## src/rtl/seg7_readback.sv

```systemverilog
// Receive-side monitor for a two-digit 7-segment bus: synchronizes, debounces,
// decodes to BCD and checks that accepted values count 00..99 with wrap.
module seg7_readback #(
  parameter int unsigned STABLE_CYCLES = 4
) (
  input  logic       C,
  input  logic       CLR,
  input  logic [7:0] seg_in1,
  input  logic [7:0] seg_in2,
  output logic [3:0] digit1,
  output logic [3:0] digit2,
  output logic       valid,
  output logic       invalid,
  output logic       seq_err,
  output logic [7:0] err_count
);

  typedef enum logic [1:0] {
    SETTLE  = 2'd0,
    CAPTURE = 2'd1,
    HOLD    = 2'd2
  } state_t;

  localparam logic [3:0] STAB_LAST = 4'(STABLE_CYCLES - 1);

  state_t      r_state;
  state_t      w_state_nxt;
  logic [15:0] r_sync1;
  logic [15:0] r_sync_word;
  logic [15:0] r_last_word;
  logic [3:0]  r_stab_cnt;
  logic [3:0]  w_stab_nxt;
  logic        w_load;
  logic        w_changed;
  logic        r_have_prev;
  logic [3:0]  r_digit1;
  logic [3:0]  r_digit2;
  logic        r_valid;
  logic        r_invalid;
  logic        r_seq_err;
  logic [7:0]  r_err_count;
  logic [4:0]  w_dec1;
  logic [4:0]  w_dec2;
  logic        w_ok;
  logic        w_same;
  logic [3:0]  w_succ1;
  logic [3:0]  w_succ2;
  logic        w_seq_bad;

  // Returns {legal, bcd}; the decimal point is ignored.
  function automatic logic [4:0] seg_decode(input logic [7:0] seg);
    case (seg[6:0])
      7'h3F:   seg_decode = {1'b1, 4'd0};
      7'h06:   seg_decode = {1'b1, 4'd1};
      7'h5B:   seg_decode = {1'b1, 4'd2};
      7'h4F:   seg_decode = {1'b1, 4'd3};
      7'h66:   seg_decode = {1'b1, 4'd4};
      7'h6D:   seg_decode = {1'b1, 4'd5};
      7'h7D:   seg_decode = {1'b1, 4'd6};
      7'h07:   seg_decode = {1'b1, 4'd7};
      7'h7F:   seg_decode = {1'b1, 4'd8};
      7'h6F:   seg_decode = {1'b1, 4'd9};
      default: seg_decode = {1'b0, 4'd0};
    endcase
  endfunction

  // Two-stage synchronizer for both buses as one word
  always_ff @(posedge C or posedge CLR) begin
    if (CLR) begin
      r_sync1     <= 16'h0000;
      r_sync_word <= 16'h0000;
    end else begin
      r_sync1     <= {seg_in2, seg_in1};
      r_sync_word <= r_sync1;
    end
  end

  assign w_changed = (r_sync_word != r_last_word);

  // Filter FSM next state; CAPTURE is entered on the edge the count reaches STABLE_CYCLES
  always_comb begin
    w_state_nxt = r_state;
    w_stab_nxt  = r_stab_cnt;
    w_load      = 1'b0;
    case (r_state)
      SETTLE: begin
        if (w_changed) begin
          w_load     = 1'b1;
          w_stab_nxt = 4'd0;
        end else begin
          w_stab_nxt = r_stab_cnt + 4'd1;
          if (r_stab_cnt == STAB_LAST) begin
            w_state_nxt = CAPTURE;
          end else begin
            w_state_nxt = SETTLE;
          end
        end
      end
      CAPTURE: w_state_nxt = HOLD;
      HOLD: begin
        if (w_changed) begin
          w_load      = 1'b1;
          w_stab_nxt  = 4'd0;
          w_state_nxt = SETTLE;
        end else begin
          w_state_nxt = HOLD;
        end
      end
      default: begin
        w_state_nxt = SETTLE;
        w_stab_nxt  = 4'd0;
      end
    endcase
  end

  // Filter state, settle counter and pattern under observation
  always_ff @(posedge C or posedge CLR) begin
    if (CLR) begin
      r_state     <= SETTLE;
      r_stab_cnt  <= 4'd0;
      r_last_word <= 16'h0000;
    end else begin
      r_state    <= w_state_nxt;
      r_stab_cnt <= w_stab_nxt;
      if (w_load) begin
        r_last_word <= r_sync_word;
      end
    end
  end

  assign w_dec1 = seg_decode(r_last_word[7:0]);
  assign w_dec2 = seg_decode(r_last_word[15:8]);
  assign w_ok   = w_dec1[4] & w_dec2[4];
  assign w_same = r_have_prev && (w_dec1[3:0] == r_digit1) && (w_dec2[3:0] == r_digit2);

  // Successor of the last accepted value, modulo 100
  always_comb begin
    w_succ1 = r_digit1 + 4'd1;
    w_succ2 = r_digit2;
    if (r_digit1 == 4'd9) begin
      w_succ1 = 4'd0;
      if (r_digit2 == 4'd9) begin
        w_succ2 = 4'd0;
      end else begin
        w_succ2 = r_digit2 + 4'd1;
      end
    end else begin
      w_succ1 = r_digit1 + 4'd1;
    end
  end

  assign w_seq_bad = r_have_prev && ((w_dec1[3:0] != w_succ1) || (w_dec2[3:0] != w_succ2));

  // Capture actions: invalid beats duplicate-drop beats accept
  always_ff @(posedge C or posedge CLR) begin
    if (CLR) begin
      r_digit1    <= 4'd0;
      r_digit2    <= 4'd0;
      r_valid     <= 1'b0;
      r_invalid   <= 1'b0;
      r_seq_err   <= 1'b0;
      r_err_count <= 8'd0;
      r_have_prev <= 1'b0;
    end else begin
      r_valid   <= 1'b0;
      r_invalid <= 1'b0;
      r_seq_err <= 1'b0;
      if (r_state == CAPTURE) begin
        if (!w_ok) begin
          r_invalid <= 1'b1;
          if (r_err_count != 8'hFF) begin
            r_err_count <= r_err_count + 8'd1;
          end
        end else if (!w_same) begin
          r_digit1    <= w_dec1[3:0];
          r_digit2    <= w_dec2[3:0];
          r_valid     <= 1'b1;
          r_have_prev <= 1'b1;
          if (w_seq_bad) begin
            r_seq_err <= 1'b1;
            if (r_err_count != 8'hFF) begin
              r_err_count <= r_err_count + 8'd1;
            end
          end
        end
      end
    end
  end

  assign digit1    = r_digit1;
  assign digit2    = r_digit2;
  assign valid     = r_valid;
  assign invalid   = r_invalid;
  assign seq_err   = r_seq_err;
  assign err_count = r_err_count;

endmodule

```

## config.mk

```make
export PLATFORM = asap7
export DESIGN_NAME = seg7_readback
export DESIGN_NICKNAME = d
export VERILOG_FILES = /design/src/rtl/seg7_readback.sv
export SDC_FILE = /design/constraint.sdc
export NUM_CORES = 1
export LEC_CHECK = 0
export ABC_AREA = 1
export BUFFER_PORTS_ARGS = -buffer_cell BUFx2_ASAP7_75t_R
export CORE_UTILIZATION = 35
export CORNER = BC
export DETAILED_ROUTE_END_ITERATION = 8
export PLACE_DENSITY_LB_ADDON = 0.1
export SYNTH_ARGS = -nofsm -noshare
export SYNTH_HDL_FRONTEND = slang
export SYNTH_SLANG_ARGS = --single-unit
export TNS_END_PERCENT = 20
```

## constraint.sdc

```tcl
# times in ps, capacitances in fF
create_clock -name C -period 370 [get_ports C]
set_clock_uncertainty 20 [all_clocks]
set_input_delay 18.5 -clock C [delete_from_list [all_inputs] [get_ports C]]
set_output_delay 18.5 -clock C [all_outputs]
set_load 5 [all_outputs]
```

==> out/metrics.yaml, run 1 <==
critical_path:
  critPathMaxFanout: 16
  cp-start-kind: "register"
  endpoint_kind: "register"
  worstPathArrival_ps: 348
  critPathRequiredTime_ps: 385
  critical_path_class: "reg2reg"
cells_and_area:
  layout_commonest_cell: "BUFx2"
  drive_above_1_share: 0.3328
  final_cell_mix: "BUFx2, DFFASRHQNx1, TIEHIx1, NOR2x1, INVx1"
  nNetsFinal: 692
  fillerInstances: 1060
  utilization: 0.4271
  fin_area_um2: 84.52
  num_antenna_cells: 0
  area_growth_pct: 21.07
route:
  dr_wl_m4_um: 61
  wire_per_inst_um: 1.499
  post_drt_via_cell_ratio: 5.556
  wirelength_um: 1174
  ant_nets: 0
  wirelength_m2_um: 527
  wl_m3_um: 563
  drt_pass1_iterations: 3
  via_count: 4350
  drc_errors: 0
  first_iter_violations: 70
outcome:
  violations: "negative hold slack"
  outcome: "finished with violations"
global_routing:
  track_usage: 0.05833
  grt-ovfl-total: 0
  grt_max_degree: 64
  grt_pass1_wl_um: 1984
  grt_pass1_vias: 4301
pwr:
  ir_worst_vdd_mv: 2.172
  leakagePower_nw: 43.40
  finalPower_uw: 514.1
  p_per_area_nw_per_um2: 6083
place:
  hpwl_um: 895.4
  postPlaceCellArea_um2: 76.68
  gp_congestion: 0.5501
  io_buffer_count: 36
clocking:
  postCtsSetupBuffers: 0
  cts_resized: 0
  cts_made_buffers: 9
  htreeDepth: 3
  path_clk_slew_ps: 20
  clockBufferDepth: 2
  hold_buffers: 80
  clock_sinks: 74
  clock-root-buffer: "BUFx4"
  tritoncts: "built"
  clock_latency_ps: 48
min_path:
  hold_class: "in2async"
logic_synthesis:
  postSynthCellCount: 489
  yosysSeqAreaShare: 0.4018
  syn_area_um2: 69.81
  yosys_warnings: 1
  synthArstFlopShare: 1.000
  ys.flop_type: "DFFASRHQNx1"
  synth_cell_types: 33
  ys_seq_elements: 74
  postSynthAreaPerCell_um2: 0.1428
timing:
  timing.max_slew.rel_slack: 0.2987
  fin_crit_ps: 333.5
  grt_setup_unrepaired: "no"
  setup_tns_ps: 0
  finalSetupViolCount: 0
  worstMarginPinSlew_ps: 224.4
  maxSlewViolCount: 0
  max_clock_freq_ghz: 2.999
  hold_slack_ps: -5.710
  finalHoldViolations: 10
  final.period_utilization: 0.9013
floorplanning:
  num_rows: 52
  die_y_um: 16.12
  dieArea_um2: 259.9
  fp.coreArea_um2: 197.9
  die_x_um: 16.12
  initial_core_util: 0.3528
  pin_count: 37
run:
  drv_cap: 0
## synthesized netlist by cell type, types with 3 or more instances
cell | instances | area [µm²]
XOR2x2 | 13 | 2.085
AND3x1 | 6 | 0.5249
NOR2x2 | 16 | 2.333
AND5x1 | 3 | 0.3499
BUFx3 | 4 | 0.3499
AOI21x1 | 19 | 2.216
XOR2x1 | 5 | 0.8748
XNOR2x2 | 12 | 1.925
INVx3 | 4 | 0.2916
NAND3x1 | 15 | 2.406
BUFx2 | 5 | 0.3645
INVx2 | 13 | 0.7582
NAND2x2 | 17 | 2.479
NOR2x1 | 70 | 6.124
AND2x2 | 9 | 0.7873
DFFASRHQNx1 | 74 | 28.05
AO21x1 | 17 | 1.487
OR4x1 | 5 | 0.5103
INVx1 | 67 | 2.931
NOR3x1 | 8 | 1.283
NAND2x1 | 53 | 4.636
OAI21x1 | 30 | 3.499
BUFx6f | 7 | 1.021
OAI22x1 | 4 | 0.5832
## cell type report
cell class	count	area [µm²]	area share
Clock buffer	10	0.9914	0.01173
Timing Repair Buffer	119	8.719	0.1032
Tap cell	104	3.033	0.03588
Tie cell	74	3.237	0.03830
Inverter	86	4.170	0.04934
Multi-Input combinational cell	310	35.30	0.4176
Sequential cell	74	28.05	0.3319
Clock inverter	6	1.021	0.01208
## per-stage QoR
step	hold WS (ps)	cells	worst slack, ps
after floorplan	-11.47	562	75.48
final	-5.710	783	36.54
after detailed placement	-0.3774	687	38.87
after CTS	1.368	783	34.56
after global routing	0.8577	783	21.09
after global placement	-0.4397	687	40.31
## state kept, by name, indices dropped and copies added (netlist names), 2 cells and up
name	cells
digit2	4
r_sync_word	16
r_last_word	16
r_state	2
r_stab_cnt	4
digit1	4
err_count	8
r_sync1	16
## where the power goes
| group | leakage, nW | switching (mW) | total [mW] | internal [mW] |
|---|---|---|---|---|
| combinational | 33.9 | 0.0427 | 0.0826 | 0.0398 |
| clock | 1.20 | 0.125 | 0.199 | 0.0746 |
| sequential | 8.30 | 0.0127 | 0.233 | 0.220 |
## cell families after synthesis
group / Yosys count / synth area share
other: 1 / 0.0006266
AND/OR/NAND/NOR: 207 / 0.3187
flip-flops: 74 / 0.4018
XOR/XNOR: 30 / 0.06997
AO/OA/AOI/OAI: 73 / 0.1170
buffers and inverters: 104 / 0.09190
## critical path, cell delays in order (launching register included)
cell,delay [ps]
DFFASRHQNx1,68
NOR2x2,28
NAND2x2,15
NOR2x1,15
NOR2x2,17
NAND2x2,17
XOR2x1,22
NAND2x1,13
NOR2x1,13
AOI211x1,23
BUFx3,35
AND3x4,27
## worst paths after layout
path                                 start               to  slack (ps)  cells past startpoint
min reg2reg                    r_sync1[15]  r_sync_word[15]           9                      1
max in group asynchronous              CLR        digit2[3]         270                      3
min in group C                  seg_in1[5]       r_sync1[5]           6                      6
max reg2reg                r_last_word[13]          seq_err          37                     11
max                        r_last_word[13]          seq_err          37                     11
min                                    CLR   r_last_word[1]          -6                      2
## routing by layer
metal  vias to the layer above  track usage  share of wire
M4                          22      0.01935          0.052
M5                           0      0.01496          0.019
M3                         103       0.1136           0.48
M2                        2436       0.1373           0.45
M6                           0            0              0
M7                           -            0              0
M1                        1789            -              -
Note: power is estimated with default switching activity, not from simulation.
==> inputs of run 2 (changes only) <==
--- a/config.mk
+++ b/config.mk
@@ -5,8 +5,8 @@
 export SDC_FILE = /design/constraint.sdc
 export NUM_CORES = 1
 export LEC_CHECK = 0
-export ABC_AREA = 1
 export BUFFER_PORTS_ARGS = -buffer_cell BUFx2_ASAP7_75t_R
+export CAP_MARGIN = 20
 export CORE_UTILIZATION = 35
 export CORNER = BC
 export DETAILED_ROUTE_END_ITERATION = 8
==> out/metrics.yaml, run 2 <==
global_routing:
  grt-ovfl-total: 0  # unchanged
  grt_pass1_vias: 3678  # was 4301
  grt_pass1_wl_um: 1713  # was 1984 µm
  grt_max_degree: 32  # was 64
  track_usage: 0.05962  # was 0.05833
clocking:
  htreeDepth: 3  # unchanged
  clockBufferDepth: 2  # unchanged
  clock-root-buffer: "BUFx4"  # unchanged
  cts_resized: 0  # unchanged
  clock_latency_ps: 48  # about the same
  hold_buffers: 84  # was 80
  path_clk_slew_ps: 19  # was 20 ps
  clock_sinks: 74  # unchanged
  cts_made_buffers: 9  # unchanged
  tritoncts: "built"  # unchanged
  postCtsSetupBuffers: 0  # unchanged
timing:
  worst_slack_ps: 29.25  # was 36.54 ps
  maxSlewViolCount: 0  # unchanged
  setup_tns_ps: 0  # unchanged
  finalSetupViolCount: 0  # unchanged
  finalHoldViolations: 0  # was 10
  grt_setup_unrepaired: "no"  # unchanged
  worstMarginPinSlew_ps: 85.05  # was 224.4 ps
  timing.max_slew.rel_slack: 0.7342  # was 0.2987
  final.period_utilization: 0.9209  # was 0.9013
  fin_crit_ps: 340.8  # was 333.5 ps
  max_clock_freq_ghz: 2.935  # was 2.999 GHz
critical_path:
  critPathRequiredTime_ps: 385  # about the same
  cp-start-kind: "register"  # unchanged
  r2r_cells: 9  # was 11
  reg2reg_to: "digit1[2]"  # was seq_err
  r2r_start: "r_last_word[10]"  # was r_last_word[13]
  worst-path-buf-inv: 1  # unchanged
  max_stage_delay_ps: 65  # was 68 ps
  cpMostUsedCell: "OR2x2"
  critPathMaxFanout: 10  # was 16
  rrSetupSlack_ps: 29  # was 37 ps
  cp_top_family: "simple AND/OR/NAND/NOR gates"  # unchanged
  slowest_stage: "DFFASRHQNx1"  # unchanged
  critical_path_class: "reg2reg"  # unchanged
  crit_chain: "INVx1, AND4x1, XNOR2x2, OR5x1, OR4x1, OR2x2, NAND3x2, OR2x2, OA21x2"  # was NOR2x2, NAND2x2, NOR2x1, NOR2x2, NAND2x2, XOR2x1, NAND2x1, NOR2x1, AOI211x1, BUFx3, AND3x4
  worstPathArrival_ps: 356  # was 348 ps
  endpoint_kind: "register"  # unchanged
logic_synthesis:
  yosys.area.top_type: "DFFASRHQNx1"  # unchanged
  postSynthAreaPerCell_um2: 0.1530  # was 0.1428 µm²
  syn_area_um2: 58.13  # was 69.81 µm²
  ys.flop_type: "DFFASRHQNx1"  # unchanged
  synthTopCellsByCount: "DFFASRHQNx1, INVx1, OA21x2"  # was DFFASRHQNx1, NOR2x1, INVx1
  synth_cell_types: 36  # was 33
  yosys-top-cells-area: "DFFASRHQNx1, OA21x2, XOR2x2"  # was DFFASRHQNx1, NOR2x1, NAND2x1
  postSynthCellCount: 380  # was 489
  netlist.area_leader.share: 0.4826  # was 0.4018
  yosysSeqAreaShare: 0.4826  # was 0.4018
  yosys_warnings: 1  # unchanged
  synth_most_common_cell: "DFFASRHQNx1"  # unchanged
  synthArstFlopShare: 1.000  # unchanged
  ys_seq_elements: 74  # unchanged
route:
  post_drt_via_cell_ratio: 5.832  # was 5.556
  ant_nets: 0  # unchanged
  wirelength_m2_um: 425  # was 527 µm
  dr_wl_m4_um: 67  # was 61 µm
  drc_errors: 0  # unchanged
  wl_m3_um: 509  # was 563 µm
  wire_per_inst_um: 1.534  # was 1.499 µm
  wirelength_um: 1025  # was 1174 µm
  drt_pass1_iterations: 4  # was 3
  first_iter_violations: 113  # was 70
  via_count: 3896  # was 4350
place:
  placed_cells: 568  # was 687
  hpwl_um: 720  # was 895.4 µm
  gp_congestion: 0.5672  # was 0.5501
  preCtsSetupSlack_ps: 36.03  # was 38.87 ps
  postPlaceCellArea_um2: 65.84  # was 76.68 µm²
  io_buffer_count: 36  # unchanged
cells_and_area:
  nNetsFinal: 587  # was 692
  final_cell_mix: "BUFx2, DFFASRHQNx1, TIEHIx1, INVx1, OA21x2"  # was BUFx2, DFFASRHQNx1, TIEHIx1, NOR2x1, INVx1
  multi_input_area_um2: 25.59  # was 35.30 µm²
  num_antenna_cells: 0  # unchanged
  area_growth_pct: 27.39  # was 21.07%
  utilization: 0.4541  # was 0.4271
  fin_area_um2: 74.05  # was 84.52 µm²
  seq_area_um2: 28.05  # unchanged
  drive_above_1_share: 0.4146  # was 0.3328
  largestRegisters: "r_last_word (16), r_sync1 (16), r_sync_word (16)"  # unchanged
  final_cells: 668  # was 783
  fillerInstances: 868  # was 1060
  layout_commonest_cell: "BUFx2"  # unchanged
floorplanning:
  dieArea_um2: 221.6  # was 259.9 µm²
  num_rows: 47  # was 52
  initial_core_util: 0.3564  # was 0.3528
  pin_count: 37  # unchanged
  die_y_um: 14.89  # was 16.12 µm
  fp.coreArea_um2: 163.1  # was 197.9 µm²
  die_x_um: 14.89  # was 16.12 µm
pwr:
  leakagePower_nw: 37.83  # was 43.40 nW
  p_per_area_nw_per_um2: 7443  # was 6083 nW/µm²
  ir_worst_vdd_mv: 2.494  # was 2.172 mV
min_path:
  hold_class: "in2async"  # unchanged
run:
  drv_cap: 0  # unchanged
outcome:
  outcome: "finished clean"  # was finished with violations
-- run 2: cell type report --
cell class | instances | area share
Tap cell | 94 | 0.03702
Inverter | 57 | 0.03524
Clock inverter | 2 | 0.002363
Multi-Input combinational cell | 227 | 0.3455
Timing Repair Buffer | 126 | 0.1315
Sequential cell | 74 | 0.3788
Tie cell | 74 | 0.04371
Clock buffer | 14 | 0.02579
-- run 2: worst max path at each step --
| stage | endpoint | startpoint | slack, ps | depth (start not counted) |
|---|---|---|---|---|
| after floorplan | digit2[1] | r_last_word[14] | 61 | 10 |
| after global routing | digit1[2] | r_last_word[10] | 25 | 9 |
| after detailed placement | digit1[2] | r_last_word[10] | 36 | 9 |
| after global placement | digit1[0] | r_last_word[10] | 43 | 9 |
| after CTS | digit1[2] | r_last_word[10] | 34 | 9 |
| final | digit1[2] | r_last_word[10] | 29 | 9 |
-- run 2: stage by stage --
| stage | total power [mW] | hold WS [ps] |
|---|---|---|
| after global routing | 0.5717 | 2.797 |
| after detailed placement | 0.2958 | -0.3866 |
| after CTS | 0.5564 | 2.320 |
| after floorplan | 0.2869 | -11.47 |
| final | 0.5512 | 3.380 |
| after global placement | 0.2932 | -0.4736 |
-- run 2: tightest hold or removal path: cells and delay by family --
family | cells | cell delay (ps)
buf+inv | 6 | 76
-- run 2: kinds of logic (layout without fill, tap and decap cells) --
family	Yosys count	in the layout	share of synthesized area
other	1	74	0.0007524
XOR/XNOR	37	37	0.1041
flip-flops	74	74	0.4826
AND/OR/NAND/NOR	120	120	0.2069
buffers and inverters	78	199	0.07650
AO/OA/AOI/OAI	70	70	0.1292
-- run 2: power breakdown --
group          internal, mW  total [mW]  switching [mW]
combinational        0.0434      0.0772          0.0337
sequential            0.220       0.232          0.0120
clock                 0.134       0.242           0.108
-- run 2: metal layers --
metal,vias up,track usage,share of wire
M5,0,0.01871,0.022
M2,2187,0.1346,0.41
M3,134,0.1173,0.50
M6,0,0,0
M1,1554,-,-
M4,21,0.02098,0.065
M7,-,0,0
==> inputs of run 3 (changes only) <==
==> constraint.sdc (replaced) <==
# times in ps, capacitances in fF
create_clock -name C -period 370 [get_ports C]
set_clock_uncertainty 20 [all_clocks]
set_input_delay 37 -clock C [delete_from_list [all_inputs] [get_ports C]]
set_output_delay 37 -clock C [all_outputs]
set_load 5 [all_outputs]
==> out/metrics.yaml, run 3 (same netlist as run 2, synthesis figures left out) <==
floorplanning:
  pin_count: 37  # unchanged
  num_rows: 47  # unchanged
  initial_core_util: 0.3564  # unchanged
  dieArea_um2: 221.6  # unchanged
  die_y_um: 14.89  # unchanged
  die_x_um: 14.89  # unchanged
  fp.coreArea_um2: 163.1  # unchanged
cells_and_area:
  final_cells: 646  # was 668
  nNetsFinal: 565  # was 587
  area_growth_pct: 23.90  # was 27.39%
  final_cell_mix: "BUFx2, DFFASRHQNx1, TIEHIx1, INVx1, OA21x2"  # unchanged
  drive_above_1_share: 0.3913  # was 0.4146
  layout_commonest_cell: "BUFx2"  # unchanged
  num_antenna_cells: 0  # unchanged
  largestRegisters: "r_last_word (16), r_sync1 (16), r_sync_word (16)"  # unchanged
global_routing:
  grt_pass1_wl_um: 1686  # was 1713 µm
  track_usage: 0.05895  # was 0.05962
  grt-ovfl-total: 0  # unchanged
  grt_max_degree: 45  # was 32
  grt_pass1_vias: 3565  # was 3678
route:
  wirelength_um: 1020  # was 1025 µm
  post_drt_via_cell_ratio: 5.932  # was 5.832
  dr_wl_m4_um: 68  # was 67 µm
  wl_m3_um: 506  # was 509 µm
  wire_per_inst_um: 1.579  # was 1.534 µm
  via_count: 3832  # was 3896
  ant_nets: 0  # unchanged
  wirelength_m2_um: 420  # was 425 µm
  drc_errors: 0  # unchanged
  first_iter_violations: 153  # was 113
  drt_pass1_iterations: 4  # unchanged
timing:
  worstMarginPinSlew_ps: 110.6  # was 85.05 ps
  worst_slack_ps: 29.19  # was 29.25 ps
  max_clock_freq_ghz: 2.934  # was 2.935 GHz
  final.period_utilization: 0.9211  # was 0.9209
  grt_setup_unrepaired: "no"  # unchanged
  finalHoldViolations: 1  # was 0
  finalSetupViolCount: 0  # unchanged
  hold_slack_ps: -0.2499  # was 3.380 ps
  setup_tns_ps: 0  # unchanged
  fin_crit_ps: 340.8  # about the same
  maxSlewViolCount: 0  # unchanged
  timing.max_slew.rel_slack: 0.6544  # was 0.7342
pwr:
  p_comb_frac: 0.129  # was 0.140
  ir_worst_vdd_mv: 2.669  # was 2.494 mV
  p_seq_frac: 0.426  # was 0.421
  p_clk_frac: 0.445  # was 0.439
  swShare: 0.2813  # was 0.2797
  finalPower_uw: 544.7  # was 551.2 µW
  leakagePower_nw: 36.39  # was 37.83 nW
  power.internal_uw: 391.4  # was 397.0 µW
  p_per_area_nw_per_um2: 7563  # was 7443 nW/µm²
  switchingPower_uw: 153.3  # was 154.1 µW
critical_path:
  critPathRequiredTime_ps: 385  # about the same
  cpMostUsedCell: "OR2x2"  # unchanged
  worstPathArrival_ps: 356  # about the same
  critical_path_class: "reg2reg"  # unchanged
  cp_top_family: "simple AND/OR/NAND/NOR gates"  # unchanged
  slowest_stage: "DFFASRHQNx1"  # unchanged
  max_stage_delay_ps: 65  # about the same
  crit_chain: "INVx1, AND4x1, XNOR2x2, OR5x1, OR4x1, OR2x2, NAND3x2, OR2x2, OA21x2"  # unchanged
  endpoint_kind: "register"  # unchanged
  critPathMaxFanout: 10  # unchanged
  worst-path-buf-inv: 1  # unchanged
  cp-start-kind: "register"  # unchanged
  rrSetupSlack_ps: 29  # about the same
place:
  placed_cells: 567  # was 568
  io_buffer_count: 36  # unchanged
  hpwl_um: 712.8  # was 720 µm
  gp_congestion: 0.5701  # was 0.5672
  preCtsSetupSlack_ps: 35.42  # was 36.03 ps
clocking:
  tritoncts: "built"  # unchanged
  path_clk_slew_ps: 18  # was 19 ps
  cts_resized: 0  # unchanged
  clockBufferDepth: 2  # unchanged
  clock_latency_ps: 48  # about the same
  clock_sinks: 74  # unchanged
  clock-root-buffer: "BUFx4"  # unchanged
  cts_made_buffers: 9  # unchanged
  htreeDepth: 3  # unchanged
outcome:
  violations: "negative hold slack"
  outcome: "finished with violations"  # was finished clean
run:
  drv_cap: 0  # unchanged
min_path:
  hold_class: "in2async"  # unchanged
-- run 3: what timing repair did --
item / in CTS / in global routing
setup buffers: 0 / 0
hold endpoints to repair: 46 / 1
endpoints found under the setup margin: 0 / 0
hold buffers: 62 / 1
-- run 3: power groups by stage --
stage	Sequential [mW]	Combinational, mW	Clock (mW)
2_1_floorplan	0.232	0.0550	0
3_3_place_gp	0.238	0.0557	0
3_5_place_dp	0.238	0.0557	0
4_1_cts	0.232	0.0698	0.248
5_1_grt	0.233	0.0742	0.258
6_report	0.232	0.0701	0.243
-- run 3: stage by stage --
| step | utilization | cell area [µm²] |
|---|---|---|
| floorplan | - | 61.32 |
| global placement | 0.4007 | 65.35 |
| detailed placement | 0.4007 | 65.35 |
| CTS | 0.4412 | 71.95 |
| global route | 0.4416 | 72.03 |
| finish | 0.4416 | 72.03 |
-- run 3: path summary, 6_finish.rpt --
check,cells after the start,endpoint,from
hold reg to reg,1,r_sync_word[6],r_sync1[6]
min in group C,4,r_sync1[7],seg_in1[7]
setup reg to reg,9,digit1[0],r_last_word[10]
max in group asynchronous,4,r_sync1[14],CLR
hold / removal,3,r_stab_cnt[1],CLR
setup / recovery,9,digit1[0],r_last_word[10]
-- run 3: worst reg2reg max path, stage delays in order, from the launching register on --
cell and delay [ps]:
DFFASRHQNx1 65, INVx1 32, AND4x1 39, XNOR2x2 28
OR5x1 31, OR4x1 29, OR2x2 21, NAND3x2 25
OR2x2 24, OA21x2 15
-- run 3: layer usage --
| metal | track usage | share of wire |
|---|---|---|
| M7 | 0 | 0 |
| M6 | 0 | 0 |
| M5 | 0.02220 | 0.025 |
| M4 | 0.01798 | 0.067 |
| M3 | 0.1158 | 0.50 |
| M2 | 0.1326 | 0.41 |
-- run 3: layout make-up --
cell class	count	area, µm²
clock buffer	14	1.910
clock inverter	2	0.1750
fill	836	91.07
inverter	57	2.610
multi-input combinational	227	25.59
sequential	74	28.05
tap	94	2.741
tie	74	3.237
timing repair buffer	104	7.713
